The PDK used here is ASAP7 with modified .lib files: the timing, capacitance and power values were changed, while the .lef, .gds and wire RC files are unchanged. All results below are for the modified .lib, and differ from what the original PDK gives.

$ cat src/rtl/jtvigil_scr2.sv
// Vigilante rear scroll layer: fetches 8-pixel 4bpp words from graphics ROM,
// applies horizontal scroll and shifts out one pixel per pxl_cen.
//   state    | meaning
//   ST_IDLE  | outside the active window, no ROM request
//   ST_FETCH | request pending for rom_addr, settle guards the first clk
//   ST_HOLD  | word for the next tile captured in buf_q
module jtvigil_scr2 (
  input  logic        clk,
  input  logic        rst,
  input  logic        pxl_cen,
  input  logic [8:0]  h,
  input  logic [8:0]  v,
  input  logic [10:0] scrpos,
  output logic [17:0] rom_addr,
  input  logic [31:0] rom_data,
  output logic        rom_cs,
  input  logic        rom_ok,
  output logic [3:0]  pxl
);
  typedef enum logic [1:0] { ST_IDLE, ST_FETCH, ST_HOLD } st_t;

  st_t         st_q, st_d;
  logic [10:0] spos_q, spos_d;
  logic [17:0] addr_q, addr_d;
  logic        cs_q, cs_d;
  logic        settle_q, settle_d;
  logic [31:0] buf_q, buf_d;
  logic [31:0] shift_q, shift_d;
  logic [3:0]  pxl_q, pxl_d;

  logic [10:0] hx, spos_use, hs;
  logic [7:0]  col_nx;
  logic [17:0] addr_nx;
  logic        start, leave, active, visible, accept, tile;
  logic [31:0] fresh;
  logic        unused_v;

  assign unused_v = v[8];

  // h runs 0..383, so h[8] alone marks the blanking part that maps to hx<0
  assign hx       = h[8] ? ({2'b00, h} - 11'd384) : {2'b00, h};
  assign start    = pxl_cen && (h == 9'd360);
  assign leave    = pxl_cen && (h == 9'd256);
  assign active   = !h[8] || (h >= 9'd360);
  assign visible  = !h[8];
  assign spos_use = start ? scrpos : spos_q;
  assign hs       = hx + spos_use;
  assign col_nx   = hs[10:3] + 8'd1;
  assign addr_nx  = {1'b0, col_nx, v[7:0], 1'b0};
  assign accept   = (st_q == ST_FETCH) && !settle_q && rom_ok;
  assign tile     = (hs[2:0] == 3'd0);

  // Data arriving on the boundary clk counts as a hit; still fetching is a miss
  assign fresh = accept ? rom_data : ((st_q == ST_HOLD) ? buf_q : 32'd0);

  always_comb begin
    st_d     = st_q;
    spos_d   = spos_q;
    addr_d   = addr_q;
    cs_d     = cs_q;
    settle_d = 1'b0;
    buf_d    = buf_q;
    shift_d  = shift_q;
    pxl_d    = pxl_q;
    if (accept) begin
      buf_d = rom_data;
      cs_d  = 1'b0;
      st_d  = ST_HOLD;
    end
    if (pxl_cen) begin
      pxl_d = 4'd0;
      if (start) begin
        spos_d   = scrpos;
        addr_d   = addr_nx;
        cs_d     = 1'b1;
        settle_d = 1'b1;
        st_d     = ST_FETCH;
      end else if (leave) begin
        st_d = ST_IDLE;
        cs_d = 1'b0;
      end else if (active && (st_q != ST_IDLE)) begin
        if (tile) begin
          shift_d  = fresh << 4;
          if (visible) pxl_d = fresh[31:28];
          addr_d   = addr_nx;
          cs_d     = 1'b1;
          settle_d = 1'b1;
          st_d     = ST_FETCH;
        end else begin
          shift_d = shift_q << 4;
          if (visible) pxl_d = shift_q[31:28];
        end
      end
    end
  end

  always_ff @(posedge clk) begin
    if (rst) begin
      st_q     <= ST_IDLE;
      spos_q   <= 11'd0;
      addr_q   <= 18'd0;
      cs_q     <= 1'b0;
      settle_q <= 1'b0;
      buf_q    <= 32'd0;
      shift_q  <= 32'd0;
      pxl_q    <= 4'd0;
    end else begin
      st_q     <= st_d;
      spos_q   <= spos_d;
      addr_q   <= addr_d;
      cs_q     <= cs_d;
      settle_q <= settle_d;
      buf_q    <= buf_d;
      shift_q  <= shift_d;
      pxl_q    <= pxl_d;
    end
  end

  assign rom_addr = addr_q;
  assign rom_cs   = cs_q;
  assign pxl      = pxl_q;
endmodule
$ cat config.mk
export PLATFORM = asap7
export DESIGN_NAME = jtvigil_scr2
export DESIGN_NICKNAME = d
export VERILOG_FILES = /design/src/rtl/jtvigil_scr2.sv
export SDC_FILE = /design/constraint.sdc
export NUM_CORES = 1
export LEC_CHECK = 0
export BUFFER_PORTS_ARGS = -buffer_cell BUFx2_ASAP7_75t_R
export CORE_MARGIN = 2.5
export CORE_UTILIZATION = 40
export CORNER = TC
export CTS_BUF_LIST = BUFx8_ASAP7_75t_R
export CTS_CLUSTER_DIAMETER = 50
export CTS_CLUSTER_SIZE = 16
export DETAILED_ROUTE_END_ITERATION = 8
export HOLD_SLACK_MARGIN = 2.0
export REMOVE_ABC_BUFFERS = 1
export SLEW_MARGIN = 30
export SYNTH_ARGS = -nofsm -noshare
export SYNTH_HDL_FRONTEND = slang
export SYNTH_SLANG_ARGS = --single-unit
export TC_NLDM_LIB_FILES = /design/modified/asap7sc7p5t_AO_RVT_TT_nldm_211120.lib /design/modified/asap7sc7p5t_INVBUF_RVT_TT_nldm_220122.lib /design/modified/asap7sc7p5t_OA_RVT_TT_nldm_211120.lib /design/modified/asap7sc7p5t_SIMPLE_RVT_TT_nldm_211120.lib /design/modified/asap7sc7p5t_SEQ_RVT_TT_nldm_220123.lib
$ cat constraint.sdc
# times in ps, capacitances in fF
create_clock -name clk -period 1310 [get_ports clk]
set_clock_uncertainty 15 [all_clocks]
set_input_delay 65.5 -clock clk [delete_from_list [all_inputs] [get_ports clk]]
set_output_delay 65.5 -clock clk [all_outputs]
set_load 2 [all_outputs]
$ cat asap7_excerpts/config.mk
# Some lines of asap7/config.mk
# A value set with ?= is a default, which the design's own settings replace.
export DONT_USE_CELLS          = *x1p*_ASAP7* *xp*_ASAP7*
export DONT_USE_CELLS          += SDF* ICG*
export IO_PLACER_H             ?= M4
export IO_PLACER_V             ?= M5
export MIN_ROUTING_LAYER       ?= M2
export MIN_CLK_ROUTING_LAYER   ?= M4
export MAX_ROUTING_LAYER       ?= M7
$ cat asap7_excerpts/tech.lef
# Some lines of asap7/lef/asap7_tech_1x_201209.lef
LAYER M2
  TYPE ROUTING ;
  DIRECTION HORIZONTAL ;
  WIDTH 0.018 ;
  PITCH 0.045 0.036 ;
END M2
LAYER M3
  TYPE ROUTING ;
  DIRECTION VERTICAL ;
  PITCH 0.036 ;
  WIDTH 0.018 ;
END M3
LAYER M4
  TYPE ROUTING ;
  DIRECTION HORIZONTAL ;
  PITCH 0.048 ;
  WIDTH 0.024 ;
END M4
LAYER M5
  TYPE ROUTING ;
  DIRECTION VERTICAL ;
  PITCH 0.048 ;
  WIDTH 0.024 ;
END M5
LAYER M6
  TYPE ROUTING ;
  DIRECTION HORIZONTAL ;
  PITCH 0.064 ;
  WIDTH 0.032 ;
END M6
LAYER M7
  TYPE ROUTING ;
  DIRECTION VERTICAL ;
  PITCH 0.064 ;
  WIDTH 0.032 ;
  TYPE ROUTING ;
  DIRECTION VERTICAL ;
END M7
# Some lines of asap7/lef/asap7sc7p5t_28_R_1x_220121a.lef
SITE asap7sc7p5t
  CLASS CORE ;
  SIZE 0.054 BY 0.270 ;
END asap7sc7p5t
$ cat asap7_excerpts/setRC.tcl
# Some lines of asap7/setRC.tcl
# kohm/um and fF/um, for estimates until the routed wires are extracted.
set_layer_rc -layer M2 -resistance 4.62311E-02 -capacitance 1.84542E-01
set_layer_rc -layer M3 -resistance 3.63251E-02 -capacitance 1.53955E-01
set_layer_rc -layer M4 -resistance 2.03083E-02 -capacitance 1.89434E-01
set_layer_rc -layer M5 -resistance 1.93005E-02 -capacitance 1.71593E-01
set_layer_rc -layer M6 -resistance 1.18619E-02 -capacitance 1.76146E-01
set_layer_rc -layer M7 -resistance 1.25311E-02 -capacitance 1.47030E-01
set_wire_rc -signal -resistance 3.23151E-02 -capacitance 1.73323E-01
set_wire_rc -clock -resistance 5.13971E-02 -capacitance 1.44549E-01
$ cat asap7_excerpts/modified/cells.lib
/* modified .lib: these are not the original PDK's values */
/* An excerpt, not the whole library; the values are the modified ones that the flow read. Cells:
   for some kinds of gate, the type with the most total area after synthesis of the first run. Some
   cells of the worst setup path after layout of the first run are included. Some of that path's
   arcs have their delay table, with only the index points near the path's slews and loads. Of an
   arc's conditions, only those that set its delay on the path are kept. Further tables are
   examples, with their first few index points only. All files have the units and conditions of the
   first. Other cells, attributes and tables are omitted. */
/* /design/modified/asap7sc7p5t_AO_RVT_TT_nldm_211120.lib (modified) */
library (asap7sc7p5t_AO_RVT_TT_nldm_211120) {
  delay_model : table_lookup;
  capacitive_load_unit (1,ff);
  leakage_power_unit : "1pW";
  time_unit : "1ps";
  voltage_unit : "1V";
  nom_voltage : 0.7;
  lu_table_template (delay_template_7x7_x1) {
    variable_1 : input_net_transition;
    variable_2 : total_output_net_capacitance;
  }
  power_lut_template (power_template_7x7_x1) {
    variable_1 : input_transition_time;
    variable_2 : total_output_net_capacitance;
  }
  cell (AO32x1_ASAP7_75t_R) {
    area : 0.11664;
    pin (Y) {
      direction : output;
      function : "(A1 * A2 * A3) + (B1 * B2)";
      timing () {
        related_pin : "A3";
        timing_sense : positive_unate;
        timing_type : combinational;
        when : "(A1 * A2 * B1 * !B2)";
        cell_rise (delay_template_7x7_x1) {
          index_1 ("5, 10");
          index_2 ("5.76, 11.52, 23.04");
          values ( \
            "47.3701, 71.42, 119.153", \
            "48.4376, 72.49, 120.226" \
          );
        }
      }
    }
    pin (A1) {
      direction : input;
      capacitance : 0.487327;
      rise_capacitance : 0.483556;
      fall_capacitance : 0.487327;
    }
    pin (A2) {
      direction : input;
      capacitance : 0.404366;
      rise_capacitance : 0.404366;
      fall_capacitance : 0.400787;
    }
    pin (A3) {
      direction : input;
      capacitance : 0.451367;
      rise_capacitance : 0.451367;
      fall_capacitance : 0.447219;
    }
    pin (B1) {
      direction : input;
      capacitance : 0.429759;
      rise_capacitance : 0.429759;
      fall_capacitance : 0.429746;
    }
    pin (B2) {
      direction : input;
      capacitance : 0.389099;
      rise_capacitance : 0.389099;
      fall_capacitance : 0.38361;
    }
  }
  cell (AOI211x1_ASAP7_75t_R) {
    area : 0.17496;
    leakage_power () {
      value : 90.7676;
    }
    pin (Y) {
      direction : output;
      function : "(!A1 * !B * !C) + (!A2 * !B * !C)";
      internal_power () {
        related_pin : "C";
        when : "(!A1 * !A2 * !B)";
        rise_power (power_template_7x7_x1) {
          index_1 ("5, 10");
          index_2 ("0.72, 1.44");
          values ( \
            "0.185373, 0.187806", \
            "0.18084, 0.183187" \
          );
        }
      }
    }
    pin (A1) {
      direction : input;
      capacitance : 0.796711;
      rise_capacitance : 0.78896;
      fall_capacitance : 0.796711;
    }
    pin (A2) {
      direction : input;
      capacitance : 0.877906;
      rise_capacitance : 0.862596;
      fall_capacitance : 0.877906;
    }
    pin (B) {
      direction : input;
      capacitance : 0.854252;
      rise_capacitance : 0.840954;
      fall_capacitance : 0.854252;
    }
    pin (C) {
      direction : input;
      capacitance : 0.935264;
      rise_capacitance : 0.935264;
      fall_capacitance : 0.934605;
    }
  }
}
/* /design/modified/asap7sc7p5t_INVBUF_RVT_TT_nldm_220122.lib (modified) */
library (asap7sc7p5t_INVBUF_RVT_TT_nldm_211120) {
  lu_table_template (delay_template_7x7_x1) {
    variable_1 : input_net_transition;
    variable_2 : total_output_net_capacitance;
  }
  cell (BUFx2_ASAP7_75t_R) {
    area : 0.0729;
    leakage_power () {
      value : 114.598;
    }
    pin (Y) {
      direction : output;
      function : "A";
      timing () {
        related_pin : "A";
        timing_sense : positive_unate;
        timing_type : combinational;
        cell_rise (delay_template_7x7_x1) {
          index_1 ("5, 10");
          index_2 ("5.76, 11.52, 23.04");
          values ( \
            "46.1822, 66.3251, 106.093", \
            "49.3828, 69.4058, 109.13" \
          );
        }
      }
    }
    pin (A) {
      direction : input;
      capacitance : 0.45948;
      rise_capacitance : 0.45948;
      fall_capacitance : 0.459438;
    }
  }
  cell (INVx1_ASAP7_75t_R) {
    area : 0.04374;
    leakage_power () {
      value : 49.624;
    }
    pin (Y) {
      direction : output;
      function : "!A";
      timing () {
        related_pin : "A";
        timing_sense : negative_unate;
        timing_type : combinational;
        cell_fall (delay_template_7x7_x1) {
          index_1 ("80, 160, 320");
          index_2 ("5.76, 11.52, 23.04");
          values ( \
            "48.0853, 69.3969, 107.261", \
            "65.0029, 93.9718, 137.181", \
            "87.0349, 127.172, 186.077" \
          );
        }
      }
    }
    pin (A) {
      direction : input;
      capacitance : 0.43395;
      rise_capacitance : 0.43395;
      fall_capacitance : 0.433753;
    }
  }
}
/* /design/modified/asap7sc7p5t_OA_RVT_TT_nldm_211120.lib (modified) */
library (asap7sc7p5t_OA_RVT_TT_nldm_211120) {
  lu_table_template (delay_template_7x7_x1) {
    variable_1 : input_net_transition;
    variable_2 : total_output_net_capacitance;
  }
  power_lut_template (power_template_7x7_x1) {
    variable_1 : input_transition_time;
    variable_2 : total_output_net_capacitance;
  }
  cell (OA21x2_ASAP7_75t_R) {
    area : 0.10206;
    leakage_power () {
      value : 167.153;
    }
    pin (Y) {
      direction : output;
      function : "(A1 * B) + (A2 * B)";
      timing () {
        related_pin : "B";
        timing_sense : positive_unate;
        timing_type : combinational;
        when : "(A1 * !A2)";
        cell_fall (delay_template_7x7_x1) {
          index_1 ("5, 10, 20");
          index_2 ("1.44, 2.88");
          values ( \
            "22.6579, 26.6614", \
            "25.0715, 29.0713", \
            "29.8921, 33.8918" \
          );
        }
      }
      internal_power () {
        related_pin : "B";
        when : "(!A1 * A2)";
        rise_power (power_template_7x7_x1) {
          index_1 ("5, 10, 20");
          index_2 ("1.44, 2.88");
          values ( \
            "0.151036, 0.158335", \
            "0.147816, 0.154895", \
            "0.144177, 0.147455" \
          );
        }
      }
    }
    pin (A1) {
      direction : input;
      capacitance : 0.42156;
      rise_capacitance : 0.41583;
      fall_capacitance : 0.42156;
    }
    pin (A2) {
      direction : input;
      capacitance : 0.444517;
      rise_capacitance : 0.443782;
      fall_capacitance : 0.444517;
    }
    pin (B) {
      direction : input;
      capacitance : 0.435217;
      rise_capacitance : 0.435217;
      fall_capacitance : 0.429484;
    }
  }
}
/* /design/modified/asap7sc7p5t_SIMPLE_RVT_TT_nldm_211120.lib (modified) */
library (asap7sc7p5t_SIMPLE_RVT_TT_nldm_211120) {
  lu_table_template (delay_template_7x7_x1) {
    variable_1 : input_net_transition;
    variable_2 : total_output_net_capacitance;
  }
  cell (AND2x2_ASAP7_75t_R) {
    area : 0.08748;
    leakage_power () {
      value : 98.8588;
    }
    pin (Y) {
      direction : output;
      function : "(A * B)";
    }
    pin (A) {
      direction : input;
      capacitance : 0.357661;
      rise_capacitance : 0.357661;
      fall_capacitance : 0.347876;
    }
    pin (B) {
      direction : input;
      capacitance : 0.389478;
      rise_capacitance : 0.389258;
      fall_capacitance : 0.389478;
    }
  }
  cell (AND4x1_ASAP7_75t_R) {
    area : 0.10206;
    pin (Y) {
      direction : output;
      function : "(A * B * C * D)";
      timing () {
        related_pin : "D";
        timing_sense : positive_unate;
        timing_type : combinational;
        cell_rise (delay_template_7x7_x1) {
          index_1 ("20, 40");
          index_2 ("0.72, 1.44, 2.88");
          values ( \
            "61.2258, 69.1584, 82.4832", \
            "66.1933, 74.2308, 87.6021" \
          );
        }
      }
    }
    pin (A) {
      direction : input;
      capacitance : 0.440019;
      rise_capacitance : 0.439163;
      fall_capacitance : 0.440019;
    }
    pin (B) {
      direction : input;
      capacitance : 0.408866;
      rise_capacitance : 0.408866;
      fall_capacitance : 0.400465;
    }
    pin (C) {
      direction : input;
      capacitance : 0.406485;
      rise_capacitance : 0.406485;
      fall_capacitance : 0.396707;
    }
    pin (D) {
      direction : input;
      capacitance : 0.420156;
      rise_capacitance : 0.420156;
      fall_capacitance : 0.410553;
    }
  }
  cell (MAJx2_ASAP7_75t_R) {
    area : 0.13122;
    leakage_power () {
      value : 149.447;
    }
    pin (Y) {
      direction : output;
      function : "(A * B) + (A * C) + (B * C)";
      timing () {
        related_pin : "A";
        timing_sense : positive_unate;
        timing_type : combinational;
        cell_rise (delay_template_7x7_x1) {
          index_1 ("5, 10");
          index_2 ("1.44, 2.88");
          values ( \
            "39.4698, 46.4736", \
            "42.1565, 49.1464" \
          );
        }
      }
    }
    pin (A) {
      direction : input;
      capacitance : 0.490047;
      rise_capacitance : 0.489748;
      fall_capacitance : 0.490047;
    }
    pin (B) {
      direction : input;
      capacitance : 0.924722;
      rise_capacitance : 0.917391;
      fall_capacitance : 0.924722;
    }
    pin (C) {
      direction : input;
      capacitance : 0.786388;
      rise_capacitance : 0.786388;
      fall_capacitance : 0.785706;
    }
  }
  cell (NAND2x1_ASAP7_75t_R) {
    area : 0.08748;
    leakage_power () {
      value : 76.6378;
    }
    pin (Y) {
      direction : output;
      function : "(!A) + (!B)";
      timing () {
        related_pin : "A";
        timing_sense : negative_unate;
        timing_type : combinational;
        cell_rise (delay_template_7x7_x1) {
          index_1 ("5, 10, 20");
          index_2 ("0.72, 1.44");
          values ( \
            "12.9714, 16.6766", \
            "15.1156, 18.9425", \
            "19.6884, 23.4431" \
          );
        }
      }
    }
    pin (A) {
      direction : input;
      capacitance : 0.693128;
      rise_capacitance : 0.693128;
      fall_capacitance : 0.66778;
    }
    pin (B) {
      direction : input;
      capacitance : 0.693232;
      rise_capacitance : 0.69219;
      fall_capacitance : 0.693232;
    }
  }
  cell (NOR2x1_ASAP7_75t_R) {
    area : 0.08748;
    leakage_power () {
      value : 52.5202;
    }
    pin (Y) {
      direction : output;
      function : "(!A * !B)";
      timing () {
        related_pin : "B";
        timing_sense : negative_unate;
        timing_type : combinational;
        cell_rise (delay_template_7x7_x1) {
          index_1 ("10, 20");
          index_2 ("0.72, 1.44");
          values ( \
            "14.2788, 18.7122", \
            "18.0485, 23.263" \
          );
        }
      }
    }
    pin (A) {
      direction : input;
      capacitance : 0.811102;
      rise_capacitance : 0.780632;
      fall_capacitance : 0.811102;
    }
    pin (B) {
      direction : input;
      capacitance : 0.823916;
      rise_capacitance : 0.823916;
      fall_capacitance : 0.821915;
    }
  }
  cell (OR3x1_ASAP7_75t_R) {
    area : 0.08748;
    leakage_power () {
      value : 114.592;
    }
    pin (Y) {
      direction : output;
      function : "(A) + (B) + (C)";
      timing () {
        related_pin : "B";
        timing_sense : positive_unate;
        timing_type : combinational;
        cell_fall (delay_template_7x7_x1) {
          index_1 ("20, 40, 80");
          index_2 ("0.72, 1.44");
          values ( \
            "37.469, 41.8094", \
            "42.8901, 47.2834", \
            "51.0512, 55.6687" \
          );
        }
      }
    }
    pin (A) {
      direction : input;
      capacitance : 0.514613;
      rise_capacitance : 0.514613;
      fall_capacitance : 0.512788;
    }
    pin (B) {
      direction : input;
      capacitance : 0.481164;
      rise_capacitance : 0.471316;
      fall_capacitance : 0.481164;
    }
    pin (C) {
      direction : input;
      capacitance : 0.481413;
      rise_capacitance : 0.470647;
      fall_capacitance : 0.481413;
    }
  }
  cell (TIELOx1_ASAP7_75t_R) {
    area : 0.04374;
    leakage_power () {
      value : 1.78804;
    }
    pin (L) {
      direction : output;
      function : "0";
    }
  }
  cell (XNOR2x2_ASAP7_75t_R) {
    area : 0.16038;
    leakage_power () {
      value : 172.672;
    }
    pin (Y) {
      direction : output;
      function : "(A * B) + (!A * !B)";
      timing () {
        related_pin : "A";
        timing_sense : positive_unate;
        timing_type : combinational;
        when : "B";
        cell_rise (delay_template_7x7_x1) {
          index_1 ("5, 10");
          index_2 ("1.44, 2.88");
          values ( \
            "31.7286, 37.0833", \
            "33.4015, 38.7555" \
          );
        }
      }
    }
    pin (A) {
      direction : input;
      capacitance : 0.671132;
      rise_capacitance : 0.668191;
      fall_capacitance : 0.671132;
    }
    pin (B) {
      direction : input;
      capacitance : 0.64884;
      rise_capacitance : 0.64884;
      fall_capacitance : 0.576681;
    }
  }
}
/* /design/modified/asap7sc7p5t_SEQ_RVT_TT_nldm_220123.lib (modified) */
library (asap7sc7p5t_SEQ_RVT_TT_nldm_220123) {
  lu_table_template (delay_template_7x7) {
    variable_1 : input_net_transition;
    variable_2 : total_output_net_capacitance;
  }
  power_lut_template (passive_power_template_7x1) {
    variable_1 : input_transition_time;
  }
  cell (DFFHQNx1_ASAP7_75t_R) {
    area : 0.2916;
    leakage_power () {
      value : 287.171;
    }
    pin (QN) {
      direction : output;
      function : "IQN";
      timing () {
        related_pin : "CLK";
        timing_sense : non_unate;
        timing_type : rising_edge;
        cell_rise (delay_template_7x7) {
          index_1 ("5, 10");
          index_2 ("0.72, 1.44, 2.88");
          values ( \
            "69.3907, 76.6026, 88.3485", \
            "71.9447, 79.1648, 90.9131" \
          );
        }
      }
    }
    pin (CLK) {
      direction : input;
      capacitance : 0.408273;
      rise_capacitance : 0.408042;
      fall_capacitance : 0.408273;
      internal_power () {
        when : "(!D * !QN)";
        fall_power (passive_power_template_7x1) {
          index_1 ("5, 10");
          values ( \
            "0.361517, 0.359355" \
          );
        }
      }
    }
    pin (D) {
      direction : input;
      capacitance : 0.480587;
      rise_capacitance : 0.480587;
      fall_capacitance : 0.477907;
    }
    ff (IQN,IQNN) {
      clocked_on : "CLK";
      next_state : "!D";
    }
  }
}
Results with the modified .lib:
---- Use of the excerpt's cells after synthesis of the first run ----
cells by type
  cell                           count  area of all instances (µm²)
  DFFHQNx1                       95     27.702
  OA21x2                         58     5.919
  AOI211x1                       28     4.899
  NOR2x1                         56     4.899
  NAND2x1                        54     4.724
  BUFx2                          55     4.010
  AND2x2                         40     3.499
  XNOR2x2                        13     2.085
  INVx1                          43     1.881
  OR3x1                          11     0.962
  AND4x1                         7      0.714
  MAJx2                          4      0.525
  AO32x1                         1      0.117
  TIELOx1                        1      0.044
  types not in the excerpt (26)  161    18.327
  total                          627    80.307

---- Cell delays on the worst setup path of the routed design of the first run ----
Extracted parasitics: loads include the wires, and delays are computed at the effective capacitance, not at the whole load.
start of the path
  kind .................................... in2reg
  input arrival ........................... 65.5 ps
arc by arc
  cell    arc      edge in and out  input wire delay (ps)  slew at the input (ps)  fanout  output load (fF)  cell delay (ps)
  BUFx2   A to Y   rise to rise     0.1                    0.2                     7       6.18              43.6
  AND4x2  A to Y   rise to rise     0.5                    56.3                    4       3.31              98.8
  AND5x2  E to Y   rise to rise     0.3                    49.7                    29      22.16             172.7
  OR2x2   B to Y   rise to rise     0.6                    212.8                   4       2.79              66.1
  AND4x1  D to Y   rise to rise     0.2                    26.5                    1       0.66              62.2
  OR3x1   C to Y   rise to rise     0.1                    29.2                    1       0.48              24.4
  AO32x1  A3 to Y  rise to rise     0.0                    9.9                     31      17.27             94.2
  INVx1   A to Y   rise to fall     3.5                    172.8                   24      17.75             119.4
  BUFx3   A to Y   fall to fall     1.3                    161.6                   9       6.22              98.0
  OR3x1   B to Y   fall to fall     1.3                    41.2                    1       0.46              41.5
  OA21x2  B to Y   fall to fall     0.0                    12.8                    1       0.91              25.0
  NOR2x1  B to Y   fall to rise     0.1                    18.0                    1       0.53              15.9
at the end point
  data arrival time ....................... 935.2 ps
  data required time ...................... 1370.5 ps
  setup slack ............................. 435.3 ps

Results with the modified .lib:
==> results of run 1 <==
==> per-stage QoR <==
| stage | setup WS [ps] | util [%] |
|---|---|---|
| floorplan | 545 | - |
| CTS | 427 | 46.5 |
| finish | 435 | 46.8 |
| global placement | 329 | 44.0 |
| global route | 400 | 46.8 |
| detailed placement | 321 | 44.2 |
==> routing by layer <==
| metal | up-vias | GRT usage (%) |
|---|---|---|
| M7 | - | 0 |
| M6 | 0 | 0 |
| M5 | 0 | 2.27 |
| M4 | 54 | 2.03 |
| M3 | 187 | 10.5 |
| M2 | 2973 | 11.6 |
| M1 | 2282 | - |
==> where the power goes <==
part | internal (mW) | switching (mW) | total, mW
clock network | 0.0250 | 0.0320 | 0.0570
logic | 0.00823 | 0.00848 | 0.0168
registers | 0.0536 | 0.0000301 | 0.0537
total | 0.0869 | 0.0405 | 0.127
==> sequential cells by signal (all words and copies together) (netlist names) <==
name,cells
settle_q,1
buf_q,32
st_q,2
rom_addr,16
rom_cs,1
shift_q,28
spos_q,11
pxl,4
==> final cells by class <==
type                    count  area share [%]
multi-input cells         429            50.8
inverters                  43            2.07
repair buffers            117            9.91
tie cells                   2          0.0964
flip-flops and latches     95            30.5
well taps                 102            3.28
clock buffers               9            1.73
clock inverters             7            1.54
==> cells by family (layout without fill, tap and decap cells) <==
family	Yosys count	count (layout)	synth area share, %
fa+ha+maj	4	4	0.654
buf+inv	102	176	7.99
xor+xnor	15	15	3.01
flops	95	95	34.5
simple gates	200	200	23.1
other cells	1	2	0.0545
compound gates	210	210	30.7
==> final timing paths <==
path	endpoint	startpoint	slack, ps	cells past startpoint
worst max-delay path	shift_q[7]	pxl_cen	435	12
worst min-delay path	buf_q[29]	rom_data[29]	6	4
worst max register to register	shift_q[7]	spos_q[1]	624	10
worst min register to register	rom_addr[16]	rom_addr[16]	71	2
==> repair_timing <==
action / 4_1_cts / 5_1_grt
hold endpoints to repair: 22 / 2
setup buffers: 0 / 0
hold buffers: 22 / 2
==> cells in the mapped netlist, types with 11 or more instances <==
cell	instances
OA211x2	45
NAND2x1	54
OA21x2	58
INVx1	43
DFFHQNx1	95
OAI21x1	11
OR3x1	11
AND2x2	40
XNOR2x2	13
NOR2x1	56
AO21x1	49
AOI211x1	28
BUFx2	55
==> worst min-delay path, cell delays in order <==
cell	delay, ps
BUFx2	26
NAND2x1	17
OA21x2	27
NOR2x1	12
==> metrics, run 1 <==
status finished, final reports clean; Vias around 5500; Die Ht between 15 and 20 um; fin cells ~800; CTS Buffer Depth 2; Tot GR Track Use 5.40%; wl on M2 691 um; vias in the first global route 5207; clock latency on the worst-skew pair about 100 ps; Top cell by count, worst path OR3x1; Synth Flop Type DFFHQNx1; Overflow after GRT 0; CTS tree built; netlist area before placement around 80 um^2; FF/Latch Area ~28 um^2; Syn. warnings 1; Fill cells between 1000 and 1500; Area contributors post-synth DFFHQNx1 34%, OA21x2 7.4%, OA211x2 6.5%; Final Cycle Share between 60% and 70%; Crit Path Max Fanout 31; Critical Path End Type flip-flop; RSZ-0062 raised after global routing no; fmax 1.14 GHz; I/O Pins just under 90; wire per inst 2.06 um; nets 762; die area roughly 370 um^2; layout cell share with drive strength beyond 1 between 40 and 50%; Hold Slack about 5.9 ps; design area 90.8 um^2; largest net degree at the start of global routing 65; diode count 0; # rows slightly above 50; initial core utilization between 40% and 50%; total power about 0.13 mW; critical path's top delay family simple AND/OR/NAND/NOR gates; total CTS buffers 9; Relative slew margins approximately 33%; worst path arrival time around 940 ps; #FFs+latches synth 95; CTS Sinks 95; Port Buffers 84; Residual DRC 0; number of detailed-route iterations in the first pass 4; Post-CTS Resized 0; Synth area leader DFFHQNx1; final WL around 1.7 mm; Max-Cap Viols 0; min cycle time layout a little under 900 ps; slowest CP cell AND5x2; RD Place Congestion between 0.5 and 0.6; Antenna Nets Post-Route 0; WP buf/inv 3; maximum VDD drop around 500 uV; DR top layer M5; Clock transition at path regs roughly 35 ps; leading cell types in the layout, fill and taps excluded 107 x BUFx2, 95 x DFFHQNx1, 58 x OA21x2; first-pass GRT wire length between 2 and 3 mm; Placed Area approximately 86 um^2; Final Slew Violations 0; Worst-Margin Slew 214 ps; placed cell count 762; crit path cell chain BUFx2 -> AND4x2 -> AND5x2 -> OR2x2 -> AND4x1 -> OR3x1 -> AO32x1 -> INVx1 -> BUFx3 -> OR3x1 -> OA21x2 -> NOR2x1; Starting DRT DRC Count 95; core area a little under 200 um^2; CP Launch Type input port; Seq/Total Area, Yosys between 30% and 40%; DPL Wire Length around 1.2 mm; Die W 19.2 um; Crit path required time about 1400 ps; H-Tree Depth 3; M4 wire len between 100 and 150 um; M3 WL 766 um; average size of a mapped cell 0.128 um^2; final count of hold timing violations 0; Final setup viols 0; Pwr per Cell Area ~1400 mW/mm^2; worst stage delay on the critical path between 150 and 200 ps; Layout Area Growth over Synthesis 13.0%; ys async rst share 0%; root buf cell BUFx8; Via density just under 7; TNS Setup 0 ps; Yosys top cell area share roughly 34%; Unique masters post-synth 40; Synth Instances roughly 630; Crit Path Category in -> reg; commonest non-fill, non-tap cell in the layout BUFx2; multi-input logic area ~46 um^2; Pleak slightly above 80 nW; Worst Hold Class in -> reg
No activity file was read; power rests on OpenSTA's default activity.
==> inputs of run 2 (changes only) <==
- clock period: 1310 -> 840 ps (I/O delays scaled with it)
Results with the modified .lib:
==> metrics, run 2 (synthesized netlist as in run 1, its figures left out) <==
R2R depth 10 (unchanged); leading cell types in the layout, fill and taps excluded 145 x BUFx2, 95 x DFFHQNx1, 58 x OA21x2; Crit path required time 904 ps (-467 ps); maximum VDD drop 1120 uV (+120%); total power 0.199 mW (+56%); M4 Track Usage GR 2.46% (+0.43 points); final WL 1.72 mm (+3.6%); fmax ~1.4 GHz; vias in the first global route 5551 (+6.6%); initial core utilization 41.4% (unchanged); CTS Buffer Depth 2 (unchanged); root buf cell BUFx8; hold path start scrpos[6]; design area 94.2 um^2 (+3.7%); TNS Setup 0 ps (unchanged); Antenna Nets Post-Route 0 (unchanged); wl on M2 683 um (-1.2%); Starting DRT DRC Count 123 (+29%); M4 wire len 126 um (+13%); RSZ-0062 raised after global routing no; layout cell share with drive strength beyond 1 47.9% (+3.3 points); # rows 51 (unchanged); M3 Usage GRT 11.7% (+1.2 points); DPL Wire Length 1.24 mm (+4.7%); final count of hold timing violations 0 (unchanged); status finished, final reports clean; largest register by flop count buf_q; worst path arrival time 771 ps (-164 ps); diode count 0 (unchanged); commonest non-fill, non-tap cell in the layout BUFx2; largest net degree at the start of global routing 57 (-12%); Pwr per Cell Area 2120 mW/mm^2 (+51%); Worst Hold Class in -> reg; Tot GR Track Use 5.63% (+0.23 points); Residual DRC 0 (unchanged); Crit Path Category in -> reg; Vias 5720 (+4.1%); Final setup viols 0 (unchanged); Crit Path Max Fanout 15 (-52%); final core occ 48.5% (+1.8 points); Overflow after GRT 0 (unchanged); clock latency on the worst-skew pair 102 ps (about the same); Final Slew Violations 0 (unchanged); H-Tree Depth 3 (unchanged); Layout Area Growth over Synthesis 17.2%; routing usage on M2 11.8% (+0.20 points); min cycle time layout approximately 710 ps; Post-CTS Resized 0 (unchanged); core area 194 um^2 (unchanged); Die Ht 19.2 um (unchanged); reg2reg end pxl[3]; nets 807 (+5.9%); Port Buffers 84 (unchanged); number of detailed-route iterations in the first pass 4 (unchanged); I/O Pins 88 (unchanged); Max-Cap Viols 0 (unchanged); wire per inst 2.02 um (-1.9%); Via density 6.74 (-1.4%); worst flop-to-flop path startpoint spos_q[1]; hold endpoint spos_q[6]; CTS Sinks 95 (unchanged); Final Cycle Share between 80% and 90%; global route hottest layer M2; RD Place Congestion 0.551 (+1.5%); CTS tree built; Placed Area 86.2 um^2 (+0.49%); max reg flops 32 (unchanged); CP Launch Type input port; Clock transition at path regs 31 ps (-4 ps); Critical Path End Type flip-flop; Pleak 86.6 nW (+4.8%); M3 WL 846 um (+10%); worst reg-to-reg setup slack 285 ps (-339 ps); Relative slew margins 40.3% (+7.0 points); die area 367 um^2 (unchanged); Worst Hold Depth 4 (unchanged); first-pass GRT wire length 2.73 mm (+5.4%); Worst-Margin Slew 191 ps (-22.5 ps); total CTS buffers 9 (unchanged); Die W 19.2 um (unchanged)
==> run 2: area by class of cell <==
class                   instances  area [um^2]
multi-input cells             429         46.1
clock buffers                   9         1.57
repair buffers                162         12.4
well taps                     102         2.97
fillers                       991         99.9
clock inverters                 7         1.40
inverters                      43         1.88
tie cells                       2       0.0875
flip-flops and latches         95         27.7
==> run 2: worst max path at each step <==
| stage | slack (ps) | end | depth (start not counted) | from |
|---|---|---|---|---|
| after global routing | 114 | rom_addr[16] | 12 | h[5] |
| after CTS | 136 | rom_addr[16] | 12 | h[5] |
| after global placement | 39 | rom_addr[16] | 12 | h[5] |
| after detailed placement | 31 | rom_addr[16] | 12 | h[5] |
| final | 133 | rom_addr[16] | 12 | h[5] |
| after floorplan | 98 | rom_addr[13] | 10 | h[3] |
==> run 2: timing repair <==
action                                 4_1_cts  5_1_grt
endpoints found under the hold margin       49        1
hold buffers                                61        1
setup buffers                                0        0
==> run 2: layer usage <==
metal,share of wire (%),vias to the layer above
M1,-,2372
M2,40,3087
M3,49,215
M4,7.3,46
M5,3.5,0
M6,0,0
M7,0,-
==> run 2: where the power goes <==
part | leakage (nW) | internal (mW) | switching, mW
Clock | 2.96 | 0.0389 | 0.0482
Sequential | 26.0 | 0.0837 | 0.0000473
Combinational | 57.7 | 0.0144 | 0.0140
Total | 86.6 | 0.137 | 0.0622
==> run 2: critical path: stages <==
cell	delay (ps)
BUFx2	37
AND4x2	90
AND5x2	126
BUFx3	90
NAND2x1	40
AND3x4	85
NOR2x1	35
AND5x1	88
AO21x1	23
XNOR2x2	54
AND4x1	40
AOI211x1	18
==> run 2: stage by stage <==
stage | setup slack (ps) | instances | hold slack [ps]
3_5_place_dp | 30.8 | 767 | 73.4
5_1_grt | 114 | 849 | 2.54
4_1_cts | 136 | 844 | 3.03
3_3_place_gp | 39.0 | 765 | 71.8
2_1_floorplan | 98.1 | 569 | 17.1
6_report | 133 | 849 | 4.57
==> inputs of run 3 (changes only) <==
- clock period: 840 -> 730 ps (I/O delays scaled with it)
Results with the modified .lib:
==> metrics, run 3 (synthesized netlist as in run 1, its figures left out) <==
first-pass GRT wire length 2.68 mm (-2.0%); diode count 0 (unchanged); worst stage delay on the critical path 116 ps (-10 ps); DPL Wire Length 1.25 mm (+1.3%); Final setup viols 0 (unchanged); nets 817 (+1.2%); Worst Hold Depth 3 (-1); wire per inst 1.98 um (-2.1%); Worst-Margin Slew 207 ps (+15.9 ps); Pleak 87.7 nW (+1.3%); Residual DRC 0 (unchanged); Die Ht 19.2 um (unchanged); placed cell count 777 (+1.3%); Antenna Nets Post-Route 0 (unchanged); final core occ 48.7% (+0.21 points); Overflow after GRT 0 (unchanged); Relative slew margins 35.3% (-5.0 points); RD Place Congestion 0.519 (-5.8%); commonest non-fill, non-tap cell in the layout BUFx2; CTS Buffer Depth 2 (unchanged); WP buf/inv 2 (unchanged); Critical Path End Type flip-flop; leading cell types in the layout, fill and taps excluded 149 x BUFx2, 95 x DFFHQNx1, 58 x OA21x2; die area 367 um^2 (unchanged); crit path cell chain BUFx2 -> AND4x2 -> AND5x2 -> BUFx6f -> NAND2x1 -> AND3x4 -> NOR2x1 -> AND5x1 -> AO21x1 -> XNOR2x2 -> AND4x1 -> AOI211x1; # rows 51 (unchanged); Placed Area 87.3 um^2 (+1.3%); CP Launch Type input port; root buf cell BUFx8; RSZ-0062 raised after global routing no; Post-CTS Resized 0 (unchanged); R2R depth 10 (unchanged); vias in the first global route 5562 (+0.20%); status finished, final reports clean; I/O Pins 88 (unchanged); number of detailed-route iterations in the first pass 3 (-1); Crit Path Category in -> reg; clock latency on the worst-skew pair 100 ps (about the same); Starting DRT DRC Count 82 (-33%); layout cell share with drive strength beyond 1 48.6% (+0.69 points); Crit path required time 794 ps (-110 ps); largest register by flop count buf_q; Fill cells 1009 (+1.8%); slowest CP cell AND5x2; Clock transition at path regs 32 ps (about the same); Port Buffers 84 (unchanged); Worst Hold Class in -> reg; critical path's top delay family simple AND/OR/NAND/NOR gates; max reg flops 32 (unchanged); total CTS buffers 9 (unchanged); Crit Path Max Fanout 15 (unchanged); worst path arrival time 691 ps (-80 ps); Levels on crit path 12 (unchanged); Layout Area Growth over Synthesis 17.8%; Pwr per Cell Area 2370 mW/mm^2 (+12%); Via density 6.77 (+0.46%); initial core utilization 41.4% (unchanged); Tot GR Track Use 5.55% (-0.085 points); CTS tree built; Max-Cap Viols 0 (unchanged); maximum VDD drop 1070 uV (-4.1%); largest net degree at the start of global routing 54 (-5.3%); Final Cycle Share ~86%; dpl ws -5.25 ps (-36.0 ps); H-Tree Depth 3 (unchanged); design area 94.6 um^2 (+0.43%); Final Slew Violations 0 (unchanged); core area 194 um^2 (unchanged); CTS Sinks 95 (unchanged); final count of hold timing violations 0 (unchanged); min cycle time layout roughly 630 ps; final worst slack 103 ps (-29.7 ps); fmax about 1.6 GHz; final WL 1.70 mm (-0.99%); fin cells 859 (+1.2%); Die W 19.2 um (unchanged); Vias 5814 (+1.6%)
-- run 3: power breakdown --
| group | total, mW | switching (mW) | leakage [nW] | internal [mW] |
|---|---|---|---|---|
| Combinational | 0.0332 | 0.0162 | 59.2 | 0.0170 |
| Sequential | 0.0964 | 0.0000538 | 26.0 | 0.0963 |
| Clock | 0.0946 | 0.0514 | 2.59 | 0.0432 |
-- run 3: final timing paths --
path | start | end | slack [ps]
worst max register to register | spos_q[1] | shift_q[7] | 168
worst min register to register | rom_addr[16] | rom_addr[16] | 72
worst min-delay path | scrpos[5] | spos_q[5] | 7
worst max-delay path | h[3] | rom_addr[16] | 103
-- run 3: timing repair --
item | in CTS | in global routing
endpoints found under the hold margin | 65 | 0
setup buffers | 0 | 0
hold buffers | 66 | 0
-- run 3: worst register-to-register path, stage by stage (launching register included) --
cell and delay (ps):
DFFHQNx1 87, INVx1 18, OAI22x1 33, AND4x1 77, OR3x1 26, AO32x1 71
INVx1 48, BUFx3 74, OR3x1 48, OA21x2 27, NOR2x1 17
-- run 3: per-layer routing --
layer | routed length, um | GRT usage, %
M5 | 67 | 1.70
M3 | 830 | 11.4
M4 | 125 | 2.22
M7 | 0 | 0
M2 | 677 | 11.6
M6 | 0 | 0
-- run 3: stage by stage --
stage / power (mW) / setup TNS [ps] / hold WS, ps
floorplan: 0.117 / -6.44 / 11.6
global placement: 0.130 / 0 / 71.4
detailed placement: 0.130 / -5.25 / 73.3
CTS: 0.227 / 0 / 4.54
global route: 0.233 / 0 / 2.89
finish: 0.224 / 0 / 6.73
-- run 3: layout make-up --
cell class,count,area [um^2],area share (%)
timing repair buffer,172,13.3,14.1
tie,2,0.0875,0.0925
tap,102,2.97,3.15
multi-input combinational,429,46.1,48.8
clock inverter,7,0.875,0.925
clock buffer,9,1.57,1.67
inverter,43,1.88,1.99
sequential,95,27.7,29.3
